`src/rtl/mem_req_rsp_bridge.sv`:
```
// Request/response buffer between one memory master and one memory slave.
// Read credits make sure every issued read already has a response slot reserved.
module mem_req_rsp_bridge #(
  parameter int ADDR_W    = 27,
  parameter int DATA_W    = 128,
  parameter int REQ_DEPTH = 4,
  parameter int RSP_DEPTH = 4
) (
  input  logic                         clk,
  input  logic                         rstn,
  input  logic                         m_req_cmd,
  input  logic [ADDR_W-1:0]            m_req_addr,
  input  logic [DATA_W-1:0]            m_req_data,
  input  logic                         m_req_en,
  output logic                         m_req_rdy,
  output logic [DATA_W-1:0]            m_rsp_data,
  output logic                         m_rsp_en,
  input  logic                         m_rsp_rdy,
  output logic                         s_req_cmd,
  output logic [ADDR_W-1:0]            s_req_addr,
  output logic [DATA_W-1:0]            s_req_data,
  output logic                         s_req_en,
  input  logic                         s_req_rdy,
  input  logic [DATA_W-1:0]            s_rsp_data,
  input  logic                         s_rsp_en,
  output logic                         s_rsp_rdy,
  output logic [$clog2(RSP_DEPTH):0]   rd_inflight,
  output logic                         err_unexp
);

  localparam int REQ_AW = $clog2(REQ_DEPTH);
  localparam int RSP_AW = $clog2(RSP_DEPTH);
  localparam int REQ_W  = 1 + ADDR_W + DATA_W;
  localparam int CNT_W  = RSP_AW + 1;

  logic [REQ_W-1:0]  r_req_mem [REQ_DEPTH];
  logic [REQ_AW:0]   r_req_wptr;
  logic [REQ_AW:0]   r_req_rptr;
  logic [DATA_W-1:0] r_rsp_mem [RSP_DEPTH];
  logic [RSP_AW:0]   r_rsp_wptr;
  logic [RSP_AW:0]   r_rsp_rptr;
  logic [CNT_W-1:0]  r_rd_inflight;
  logic              r_m_req_rdy;
  logic              r_s_rsp_rdy;
  logic              r_err_unexp;

  logic [REQ_W-1:0]  w_req_head;
  logic              w_req_empty;
  logic              w_req_push;
  logic              w_req_pop;
  logic [REQ_AW:0]   w_req_wptr_nxt;
  logic [REQ_AW:0]   w_req_rptr_nxt;
  logic              w_req_full_nxt;
  logic              w_rsp_empty;
  logic [CNT_W-1:0]  w_rsp_count;
  logic              w_rsp_unexp;
  logic              w_rsp_push;
  logic              w_rsp_pop;
  logic [RSP_AW:0]   w_rsp_wptr_nxt;
  logic [RSP_AW:0]   w_rsp_rptr_nxt;
  logic              w_rsp_full_nxt;
  logic [CNT_W:0]    w_credit_used;
  logic              w_credit_ok;
  logic              w_rd_issue;
  logic [CNT_W-1:0]  w_inflight_nxt;

  assign w_req_empty = (r_req_wptr == r_req_rptr);
  assign w_req_head  = r_req_mem[r_req_rptr[REQ_AW-1:0]];
  assign w_req_push  = m_req_en && r_m_req_rdy;
  assign w_req_pop   = s_req_en && s_req_rdy;

  assign w_req_wptr_nxt = r_req_wptr + {{REQ_AW{1'b0}}, w_req_push};
  assign w_req_rptr_nxt = r_req_rptr + {{REQ_AW{1'b0}}, w_req_pop};
  assign w_req_full_nxt = (w_req_wptr_nxt[REQ_AW-1:0] == w_req_rptr_nxt[REQ_AW-1:0]) &&
                          (w_req_wptr_nxt[REQ_AW] != w_req_rptr_nxt[REQ_AW]);

  // A read may only leave once responses in flight plus those already buffered leave a free slot.
  assign w_rsp_count   = r_rsp_wptr - r_rsp_rptr;
  assign w_credit_used = {1'b0, r_rd_inflight} + {1'b0, w_rsp_count};
  assign w_credit_ok   = (w_credit_used < (CNT_W + 1)'(RSP_DEPTH));

  assign s_req_en   = !w_req_empty && (!w_req_head[REQ_W-1] || w_credit_ok);
  assign s_req_cmd  = w_req_head[REQ_W-1];
  assign s_req_addr = w_req_head[REQ_W-2 -: ADDR_W];
  assign s_req_data = w_req_head[DATA_W-1:0];
  assign w_rd_issue = w_req_pop && s_req_cmd;

  assign w_rsp_empty = (r_rsp_wptr == r_rsp_rptr);
  assign w_rsp_unexp = s_rsp_en && (r_rd_inflight == {CNT_W{1'b0}});
  assign w_rsp_push  = s_rsp_en && r_s_rsp_rdy && !w_rsp_unexp;
  assign w_rsp_pop   = m_rsp_en && m_rsp_rdy;

  assign w_rsp_wptr_nxt = r_rsp_wptr + {{RSP_AW{1'b0}}, w_rsp_push};
  assign w_rsp_rptr_nxt = r_rsp_rptr + {{RSP_AW{1'b0}}, w_rsp_pop};
  assign w_rsp_full_nxt = (w_rsp_wptr_nxt[RSP_AW-1:0] == w_rsp_rptr_nxt[RSP_AW-1:0]) &&
                          (w_rsp_wptr_nxt[RSP_AW] != w_rsp_rptr_nxt[RSP_AW]);

  assign m_rsp_en    = !w_rsp_empty;
  assign m_rsp_data  = r_rsp_mem[r_rsp_rptr[RSP_AW-1:0]];
  assign m_req_rdy   = r_m_req_rdy;
  assign s_rsp_rdy   = r_s_rsp_rdy;
  assign rd_inflight = r_rd_inflight;
  assign err_unexp   = r_err_unexp;

  // Next reads-in-flight count; simultaneous issue and return cancel out.
  always_comb begin
    w_inflight_nxt = r_rd_inflight;
    case ({w_rd_issue, w_rsp_push})
      2'b10:   w_inflight_nxt = r_rd_inflight + {{(CNT_W-1){1'b0}}, 1'b1};
      2'b01:   w_inflight_nxt = r_rd_inflight - {{(CNT_W-1){1'b0}}, 1'b1};
      default: w_inflight_nxt = r_rd_inflight;
    endcase
  end

  // Request FIFO storage.
  always_ff @(posedge clk or negedge rstn) begin
    if (!rstn) begin
      for (int i = 0; i < REQ_DEPTH; i++) r_req_mem[i] <= '0;
    end else if (w_req_push) begin
      r_req_mem[r_req_wptr[REQ_AW-1:0]] <= {m_req_cmd, m_req_addr, m_req_data};
    end
  end

  // Response FIFO storage.
  always_ff @(posedge clk or negedge rstn) begin
    if (!rstn) begin
      for (int i = 0; i < RSP_DEPTH; i++) r_rsp_mem[i] <= '0;
    end else if (w_rsp_push) begin
      r_rsp_mem[r_rsp_wptr[RSP_AW-1:0]] <= s_rsp_data;
    end
  end

  // Pointers, ready flags, credit counter and sticky error.
  always_ff @(posedge clk or negedge rstn) begin
    if (!rstn) begin
      r_req_wptr    <= '0;
      r_req_rptr    <= '0;
      r_rsp_wptr    <= '0;
      r_rsp_rptr    <= '0;
      r_rd_inflight <= '0;
      r_m_req_rdy   <= 1'b0;
      r_s_rsp_rdy   <= 1'b0;
      r_err_unexp   <= 1'b0;
    end else begin
      r_req_wptr    <= w_req_wptr_nxt;
      r_req_rptr    <= w_req_rptr_nxt;
      r_rsp_wptr    <= w_rsp_wptr_nxt;
      r_rsp_rptr    <= w_rsp_rptr_nxt;
      r_rd_inflight <= w_inflight_nxt;
      r_m_req_rdy   <= !w_req_full_nxt;
      r_s_rsp_rdy   <= !w_rsp_full_nxt;
      r_err_unexp   <= r_err_unexp || w_rsp_unexp;
    end
  end

endmodule
```
`config.mk`:
```
export PLATFORM = asap7
export DESIGN_NAME = mem_req_rsp_bridge
export DESIGN_NICKNAME = d
export VERILOG_FILES = /design/src/rtl/mem_req_rsp_bridge.sv
export SDC_FILE = /design/constraint.sdc
export NUM_CORES = 1
export LEC_CHECK = 0
export BUFFER_PORTS_ARGS = -buffer_cell BUFx2_ASAP7_75t_R
export CORE_ASPECT_RATIO = 0.9
export CORE_MARGIN = 1
export CORE_UTILIZATION = 45
export CORNER = BC
export DETAILED_ROUTE_END_ITERATION = 12
export HOLD_SLACK_MARGIN = 10.0
export PLACE_DENSITY = 0.65
export SYNTH_ARGS = -nofsm -noshare
export SYNTH_HDL_FRONTEND = slang
export SYNTH_SLANG_ARGS = --single-unit
```
`constraint.sdc`:
```
# times in ps, capacitances in fF
create_clock -name clk -period 750 [get_ports clk]
set_clock_uncertainty 5 [all_clocks]
set_input_delay 75 -clock clk [delete_from_list [all_inputs] [get_ports clk]]
set_output_delay 75 -clock clk [all_outputs]
set_load 0.5 [all_outputs]
```
==> results of run 1 <==
-- worst max-delay path: cells and delay by family (launching register included) --
family          cells  cell delay (ps)
compound gates      2               75
flops               1              101
buf+inv             3              122
-- state kept, by name, indices dropped and copies added, names as in the netlist --
name,cells
r_req_mem,624
r_rsp_mem,512
r_req_rptr,3
r_req_wptr,3
r_rsp_rptr,3
r_rsp_wptr,3
rd_inflight,3
err_unexp,1
m_req_rdy,1
s_rsp_rdy,1
-- area by class of cell --
cell class | count | area [um2]
clock buffer | 94 | 31.59
clock inverter | 12 | 1.254
fill | 9467 | 860.1
inverter | 305 | 13.49
multi-input combinational | 3775 | 350.7
sequential | 1154 | 437.5
tap | 378 | 11.02
tie | 1154 | 50.48
timing repair buffer | 1210 | 93.28
-- power by group through the flow --
stage	registers, mW	clock network (mW)	logic (mW)
floorplan	4.83	0	5.39
global placement	4.92	0	6.66
CTS	4.88	2.11	6.80
finish	4.88	2.08	6.86
detailed placement	4.93	0	6.69
global route	4.94	2.17	7.18
-- logic make-up (layout without fill, tap and decap cells) --
| group | after synthesis | count (layout) |
|---|---|---|
| flip-flops | 1154 | 1154 |
| buffers and inverters | 765 | 1621 |
| AO/OA/AOI/OAI | 2004 | 2004 |
| XOR/XNOR | 22 | 22 |
| other | 1 | 1154 |
| adder cells (fa/ha/maj) | 1 | 1 |
| AND/OR/NAND/NOR | 1748 | 1748 |
-- layer usage --
layer / part of all wire, % / vias up / global-route usage [%]
M7: 0 / - / 0
M6: 0 / 0 / 0
M5: 2.6 / 0 / 1.969
M4: 12 / 436 / 2.883
M3: 47 / 3995 / 22.35
M2: 38 / 33990 / 29.17
M1: - / 21620 / -
-- repair_timing --
| action | in CTS | in global routing |
|---|---|---|
| setup buffers | 0 | 0 |
| hold endpoints to repair | 1138 | 6 |
| setup endpoints to repair | 0 | 0 |
| hold buffers | 563 | 1 |
-- through the flow --
| stage | instance area, um2 | util [%] | cells |
|---|---|---|---|
| detailed placement | 913.7 | 49.41 | 7407 |
| global route | 989.2 | 53.49 | 8082 |
| global placement | 913.7 | 49.41 | 7407 |
| floorplan | 885.5 | - | 6848 |
| finish | 989.2 | 53.49 | 8082 |
| CTS | 987.6 | 53.40 | 8076 |
-- final timing paths --
kind / from / end / slack, ps / cells past startpoint
max: r_req_rptr[1] / s_req_data[50] / 177 / 5
min: rstn / r_rsp_mem[286] / 16 / 3
max reg2reg: r_rsp_rptr[0] / m_req_rdy / 301 / 10
min reg2reg: r_req_mem[81] / r_req_mem[81] / 43 / 2
max in group asynchronous: rstn / r_rsp_mem[44] / 489 / 5
min in group clk: s_rsp_data[37] / r_rsp_mem[37] / 20 / 3
-- layout by cell type, fill, tap and decap left out, types with 2 or more instances in the layout --
cell type / netlist / layout
AND4x2: 0 / 2
BUFx8: 0 / 14
AND2x2: 8 / 7
AO211x2: 2 / 2
AND3x4: 0 / 4
AOI22x1: 3 / 3
BUFx2: 417 / 1153
BUFx6f: 3 / 37
OA21x2: 7 / 7
BUFx12: 0 / 11
BUFx3: 40 / 21
OA211x2: 283 / 283
NAND3x1: 3 / 3
INVx4: 0 / 5
AOI21x1: 3 / 3
BUFx24: 0 / 58
OAI21x1: 283 / 283
INVx1: 304 / 299
NOR2x1: 984 / 984
INVx3: 0 / 9
DFFASRHQNx1: 1154 / 1154
NAND2x1: 292 / 291
AO32x1: 2 / 2
INVx2: 1 / 2
AND3x1: 163 / 159
XOR2x2: 7 / 7
BUFx16f: 0 / 10
OR4x1: 3 / 3
TIEHIx1: 1 / 1154
AO21x1: 1419 / 1419
XNOR2x2: 14 / 14
OR2x2: 285 / 285
OR3x1: 5 / 5
==> impl_metrics.yaml, run 1 <==
global_routing:
  grt_max_degree: 146
  grt-ovfl-total: 0
  grt_pass1_wl_um: 30500
  grt_pass1_vias: 54090
  grt_use_total_pct: 11.42
clocking:
  cts_buffers: 59
  cts.sink_count: 1154
  post_cts_resized: 0
  clk_latency_ps: 76
  tritoncts: "done"
  clockBufferDepth: 3
  clkSlewWorstSetupHoldPaths_ps: 18
  clockRootBuffer: "BUFx16f"
  htree_levels: 2
synth:
  synth_cells: 5695
  yosys.area.top_type: "DFFASRHQNx1"
  synth.distinct_cells: 32
  yosysMostFrequentCell: "AO21x1"
  async_flop_share_pct: 100.0
  syn_area_um2: 835.0
  synth_seq_cells: 1154
  synth_fa_ha_area_share_pct: 0.02444
  synth_commonest_cells: "AO21x1, DFFASRHQNx1, NOR2x1"
  synth_xor_area_share_pct: 0.4243
  syn_avg_cell_area_um2: 0.1466
  synth-compound-area-share_pct: 23.09
  synth_comb_area_leader: "compound AO/OA/AOI/OAI gates"
  yosysWarnings: 1
  synth-simple-area-share_pct: 18.36
  yosysTopAreaCellShare_pct: 52.39
  synth_ff_type: "DFFASRHQNx1"
  ys_seq_area_share_pct: 52.39
  synth.area.top_cells: "DFFASRHQNx1, AO21x1, NOR2x1"
setup_path:
  worstPathArrival_ps: 493
  crit_path_end_kind: "output pin"
  crit_path_max_incr_delay_ps: 101
  path_class: "reg2out"
  path_max_fanout: 121
  critPathSlowestCell: "DFFASRHQNx1"
  cp_data_required_time_ps: 670
  cp_cell_sequence: "BUFx6f > BUFx6f > OA211x2 > AO21x1 > BUFx2"
  start_kind: "flip-flop"
  cpMostUsedCell: "BUFx6f"
pwr:
  sw_frac_of_total_pct: 35.83
  power_leakage_nw: 458.9
  power_frac_seq_pct: 35.3
  p_int_mw: 8.869
  power_frac_clock_pct: 15.1
  netSwitchingPower_mw: 4.951
  vdd_drop_max_mv: 5.284
  combPwrFrac_pct: 49.6
  power.density_nw_per_um2: 13970
  total_power_mw: 13.82
status:
  failed_checks: "max-slew violations"
  status: "finished with violations"
route:
  wl_m2_um: 7530
  dr.pass1.iters: 4
  postRouteWirelength_um: 19780
  vias: 60040
  drc_errors: 0
  drtIter0Drc: 1427
  via_per_inst: 7.429
  dr_wl_m4_um: 2405
  ant_nets: 0
  route.m3.wl_um: 9318
  wl_per_cell_um: 2.447
floorplan:
  dieArea_um2: 2032
  die_w_um: 47.41
  rows: 151
  io_pins: 582
  die_height_um: 42.87
  start_util_pct: 45.15
  core_area_um2: 1849
sta:
  whs_ps: 16.13
  post-route-period-util_pct: 76.41
  finalHoldViolCount: 0
  max_freq_ghz: 1.745
  min_period_ps: 573.1
  postLayoutSetupSlackWorst_ps: 176.9
  tns_ps: 0
  max_slew_margin_pct: -6.533
  max_slew.worst_pin.slew_ps: 340.9
  rsz0062_at_grt: "false"
  maxSlewViolCount: 114
  setup_violations: 0
final_layout:
  drive_above_1_share_pct: 25.16
  diodes: 0
  final_nets: 7950
  area_growth_pct: 18.47
placed_design:
  hpwlAfterDp_um: 11570
  port_buffers: 581
  dp_slack_ps: 256.9
  gp_congestion: 0.5542
run:
  drv_cap: 0
min_path:
  hold_class: "in2async"
Note: power is estimated with default switching activity, not from simulation.
==> run 2: changes to the inputs <==
Settings changed: ABC_AREA set to 1.
Clock period 750 ps to 536 ps, I/O delays scaled along.
==> run 2 against run 1 <==
Compared with the run above:
- the flow still finishes with violations (max-slew violations)
- sequential share of layout area decreased by 1.4 points
- area after synthesis is 2.6% lower
- final area increased by 3.4%
- synthesized cell count shrank 5.0%
- count of clock-buffer cells in the layout fell by 2
- cell count grew 6.3%
- sequential power is 39% higher
- global-route usage grew 0.35 points
- routed wire length is 0.71% higher
- die area decreased by 2.5%
==> impl_metrics.yaml, run 2 <==
setup_path:
  crit_path_max_incr_delay_ps: 65
  crit_path_end_kind: "output pin"
  path_class: "reg2out"
  cp_data_required_time_ps: 477
  critPathSlowestCell: "DFFASRHQNx1"
  cp_cell_sequence: "BUFx6f > BUFx6f > AO21x1 > AO21x1 > NAND2x1 > BUFx2"
  start_kind: "flip-flop"
  worstPathArrival_ps: 405
  path_max_fanout: 127
route:
  drc_errors: 0
  dr_wl_m4_um: 2059
  vias: 62130
  wl_per_cell_um: 2.318
  postRouteWirelength_um: 19920
  dr.pass1.iters: 4
  wl_m2_um: 7304
  drtIter0Drc: 1498
  route.m3.wl_um: 9952
  via_per_inst: 7.230
  ant_nets: 0
synth:
  synth.area.top_cells: "DFFASRHQNx1, AO21x1, NOR2x1"
  yosysWarnings: 1
  synth.distinct_cells: 31
  ys_seq_area_share_pct: 53.78
  synth_seq_cells: 1154
  synth-simple-area-share_pct: 15.92
  yosysMostFrequentCell: "AO21x1"
  synth-compound-area-share_pct: 25.23
  synth_cells: 5410
  async_flop_share_pct: 100.0
  synth_comb_area_leader: "compound AO/OA/AOI/OAI gates"
  yosys.area.top_type: "DFFASRHQNx1"
  synth_ff_type: "DFFASRHQNx1"
  syn_avg_cell_area_um2: 0.1504
  syn_area_um2: 813.4
  synth_xor_area_share_pct: 0.4571
  synth_fa_ha_area_share_pct: 0.02509
  yosysTopAreaCellShare_pct: 53.78
  synth_commonest_cells: "AO21x1, DFFASRHQNx1, NOR2x1"
floorplan:
  die_height_um: 42.33
  start_util_pct: 45.17
  dieArea_um2: 1982
  rows: 149
  core_area_um2: 1801
  io_pins: 582
  die_w_um: 46.82
pwr:
  power_leakage_nw: 471.5
  vdd_drop_max_mv: 8.982
  power.density_nw_per_um2: 19260
global_routing:
  grt_use_total_pct: 11.77
  grt_max_degree: 128
  grt_pass1_wl_um: 30870
  grt-ovfl-total: 0
  grt_pass1_vias: 56820
status:
  status: "finished with violations"
  failed_checks: "max-slew violations"
placed_design:
  port_buffers: 581
  dp.cells: 7179
  hpwlAfterDp_um: 11650
  dp_slack_ps: 166.8
  gp_congestion: 0.5631
final_layout:
  final_cell_mix: "AO21x1, BUFx2, DFFASRHQNx1, TIEHIx1, NOR2x1"
  ff_latch_area_um2: 437.5
  layout.cells.non_filler: 8593
  final_nets: 8460
  multi_input_area_um2: 339.2
  final_util_pct: 56.78
  regMostFlops: "r_req_mem"
  layout_commonest_cell: "AO21x1"
  reg.largest.list: "r_req_mem (624), r_rsp_mem (512)"
  fillers: 9137
  drive_above_1_share_pct: 29.26
  largest_reg_flops: 624
  diodes: 0
  area_growth_pct: 25.71
sta:
  max_slew_margin_pct: -14.48
  finalHoldViolCount: 0
  max_slew.worst_pin.slew_ps: 366.3
  postLayoutSetupSlackWorst_ps: 72.86
  tns_ps: 0
  maxSlewViolCount: 50
  min_period_ps: 463.1
  max_freq_ghz: 2.159
  post-route-period-util_pct: 86.41
  setup_violations: 0
  rsz0062_at_grt: "false"
  whs_ps: 19.62
clocking:
  clockBufferDepth: 3
  htree_levels: 2
  tritoncts: "done"
  clkSlewWorstSetupHoldPaths_ps: 16
  cts.sink_count: 1154
  clockRootBuffer: "BUFx16f"
  cts_buffers: 59
  clk_latency_ps: 78
min_path:
  hold_class: "in2reg"
run:
  drv_cap: 0
[run 2: cell count changes after synthesis, moves of 64 or more]
cell,before,now
OA21x2,7,256
OR2x2,285,0
AND3x1,163,6
NOR2x1,984,892
AO21x1,1419,2014
BUFx2,417,353
OA211x2,283,0
OAI21x1,283,13
INVx1,304,22
NAND2x1,292,547
[run 2: kinds of logic after synthesis]
kind of cell | count (synthesis)
AOI/OAI and AO/OA | 2295
buffers and inverters | 470
adders and majority gates | 1
and+or+nand+nor | 1466
xor gates and xnor gates | 23
DFF | 1154
other | 1
[run 2: path summary, 6_finish.rpt]
path | startpoint | endpoint | slack (ps) | depth (start not counted)
setup / recovery | r_req_rptr[0] | s_req_data[88] | 73 | 6
hold / removal | s_rsp_data[34] | r_rsp_mem[290] | 20 | 5
setup reg to reg | rd_inflight[1] | r_rsp_mem[194] | 163 | 9
hold reg to reg | rd_inflight[2] | rd_inflight[2] | 39 | 1
max in group asynchronous | rstn | r_req_mem[310] | 350 | 5
min in group asynchronous | rstn | r_req_mem[244] | 36 | 5
[run 2: layout make-up]
class / instances / share of cell area, %
flip-flops and latches: 1154 / 42.78
clock buffers: 92 / 3.032
repair buffers: 1989 / 14.66
tie cells: 1154 / 4.937
well taps: 373 / 1.064
clock inverters: 20 / 0.2210
multi-input cells: 3785 / 33.17
inverters: 26 / 0.1326
[run 2: timing repair]
action	4_1_cts	5_1_grt
hold endpoints to repair	1219	0
hold buffers	1302	0
setup buffers	0	0
setup endpoints to repair	0	0
[run 2: critical path, delay by kind of cell (launching register included)]
family	cells	cell delay, ps
buffers and inverters	3	91
AOI/OAI and AO/OA	2	61
DFF	1	65
and+or+nand+nor	1	10
[run 2: per-layer routing]
layer / up-vias / part of all wire (%) / GRT usage (%)
M1: 22480 / - / -
M2: 35050 / 37 / 28.73
M3: 4086 / 50 / 24.59
M4: 516 / 10 / 2.127
M5: 0 / 3.0 / 2.222
M6: 0 / 0 / 0
M7: - / 0 / 0
[run 2: where the power goes]
part	switching [mW]	leakage [nW]	internal [mW]
Combinational	4.58	303	5.40
Sequential	1.18	135	5.60
Clock	1.18	33.0	1.75
[run 2: per-stage QoR]
step | total power [mW] | instance area, um2
floorplan | 14.16 | 863.8
global placement | 15.99 | 894.2
detailed placement | 16.05 | 894.2
CTS | 19.65 | 1023
global route | 20.34 | 1023
finish | 19.69 | 1023
==> run 3: changes to the inputs <==
Settings changed: PLACE_DENSITY 0.65 to 0.67.
Clock period 536 ps to 375 ps, I/O delays scaled along.
==> run 3 against run 2 <==
Compared with the run above:
- the flow finishes with violations (negative setup slack)
- power increased by 44%
- setup slack got worse by 91 ps
- via count increased by 2.9%
- global-route usage is 0.12 points higher
- clock power increased by 43%
- routed wire length rose by 1.6%
- core utilization is 1.9 points higher
- die area did not move
==> impl_metrics.yaml, run 3 (synthesis gave the netlist of run 2 again) <==
sta:
  max_slew.worst_pin.slew_ps: 258.6
  whs_ps: 14.21
  max_slew_margin_pct: 19.17
  setup_violations: 17
  post-route-period-util_pct: 104.9
  postLayoutSetupSlackWorst_ps: -18.51
  finalHoldViolCount: 0
  max_freq_ghz: 2.541
  min_period_ps: 393.5
  maxSlewViolCount: 0
  tns_ps: -205.6
setup_path:
  path_class: "reg2out"
  start_kind: "flip-flop"
  crit_path_end_kind: "output pin"
  worstPathArrival_ps: 351
  cp_data_required_time_ps: 333
  path_max_fanout: 96
  r2r_slack_ps: 64
route:
  drc_errors: 0
  via_per_inst: 7.094
  ant_nets: 0
  postRouteWirelength_um: 20230
  dr.pass1.iters: 6
  dr_wl_m4_um: 2229
  vias: 63910
  drtIter0Drc: 1480
  wl_per_cell_um: 2.246
  wl_m2_um: 7145
  route.m3.wl_um: 10240
placed_design:
  place_area_um2: 899.7
  gp_congestion: 0.5786
  port_buffers: 581
  hpwlAfterDp_um: 12060
floorplan:
  die_height_um: 42.33
  core_area_um2: 1801
  rows: 149
  io_pins: 582
  dieArea_um2: 1982
  die_w_um: 46.82
  start_util_pct: 45.17
clocking:
  tritoncts: "done"
  cts.sink_count: 1154
  clockBufferDepth: 3
  htree_levels: 2
  clk_latency_ps: 76
  clkSlewWorstSetupHoldPaths_ps: 16
  cts_buffers: 58
  clockRootBuffer: "BUFx16f"
global_routing:
  grt_pass1_vias: 58150
  grt_use_total_pct: 11.89
  grt-ovfl-total: 0
  grt_pass1_wl_um: 31250
  grt_max_degree: 105
final_layout:
  reg.largest.list: "r_req_mem (624), r_rsp_mem (512)"
  area_growth_pct: 29.83
  fillers: 8939
  final_nets: 8877
  final_cell_mix: "BUFx2, AO21x1, DFFASRHQNx1, TIEHIx1, NOR2x1"
  drive_above_1_share_pct: 32.66
  largest_reg_flops: 624
  design_area_um2: 1056
  regMostFlops: "r_req_mem"
  layout_commonest_cell: "BUFx2"
  diodes: 0
min_path:
  hold_class: "in2reg"
status:
  status: "finished with violations"
  failed_checks: "negative setup slack"
pwr:
  power_leakage_nw: 493.9
  vdd_drop_max_mv: 10.29
  power.density_nw_per_um2: 26830
run:
  drv_cap: 0
-- run 3: routing by layer --
| layer | GRT usage, % | vias up | share of wire [%] |
|---|---|---|---|
| M4 | 2.352 | 528 | 11 |
| M5 | 2.806 | 8 | 3.1 |
| M2 | 28.41 | 35630 | 35 |
| M6 | 0 | 0 | 0 |
| M7 | 0 | - | 0 |
| M1 | - | 23310 | - |
| M3 | 24.74 | 4424 | 51 |
-- run 3: critical path: stages, from the launching register on --
cell and delay, ps:
DFFASRHQNx1 52, INVx3 12, BUFx6f 17, BUFx16f 21, AO21x1 45, AO21x1 18, NAND2x1 15, BUFx2 17
-- run 3: per-stage QoR --
| step | util (%) | power (mW) | instances | setup slack (ps) |
|---|---|---|---|---|
| 2_1_floorplan | - | 20.23 | 6563 | 39.73 |
| 3_3_place_gp | 49.96 | 22.92 | 7226 | 66.93 |
| 3_5_place_dp | 49.96 | 23.02 | 7226 | 57.35 |
| 4_1_cts | 57.78 | 28.12 | 8805 | 3.329 |
| 5_1_grt | 58.64 | 29.26 | 9008 | -5.206 |
| 6_report | 58.64 | 28.33 | 9008 | -18.51 |
-- run 3: report_power, final --
group	switching, mW	internal [mW]
clock	1.70	2.50
sequential	1.68	8.00
combinational	6.63	7.82
total	10.0	18.3
-- run 3: area by class of cell --
cell class                      instances  area, um2  area share (%)
Clock buffer                           90      30.95           2.931
Clock inverter                         19      2.726          0.2582
Inverter                               26      1.356          0.1284
Multi-Input combinational cell       3785      339.2           32.12
Sequential cell                      1154      437.5           41.43
Tap cell                              373      10.88           1.030
Tie cell                             1154      50.48           4.780
Timing Repair Buffer                 2407      183.0           17.33
-- run 3: worst paths after layout --
path	from	to	cells past startpoint
max	r_rsp_rptr[0]	m_rsp_data[54]	7
min	s_rsp_data[38]	r_rsp_mem[38]	5
max reg2reg	rd_inflight[0]	r_rsp_mem[66]	10
min reg2reg	rd_inflight[2]	rd_inflight[2]	1
max in group asynchronous	rstn	r_req_mem[501]	6
min in group asynchronous	rstn	r_req_mem[415]	4
-- run 3: timing repair --
action                                  in CTS  in global routing
resized for setup                            0                  2
cloned                                       0                  1
hold buffers                              1468                197
hold endpoints to repair                  1380                184
setup buffers                                2                  3
pin swaps                                    0                  5
endpoints found under the setup margin      91                 41
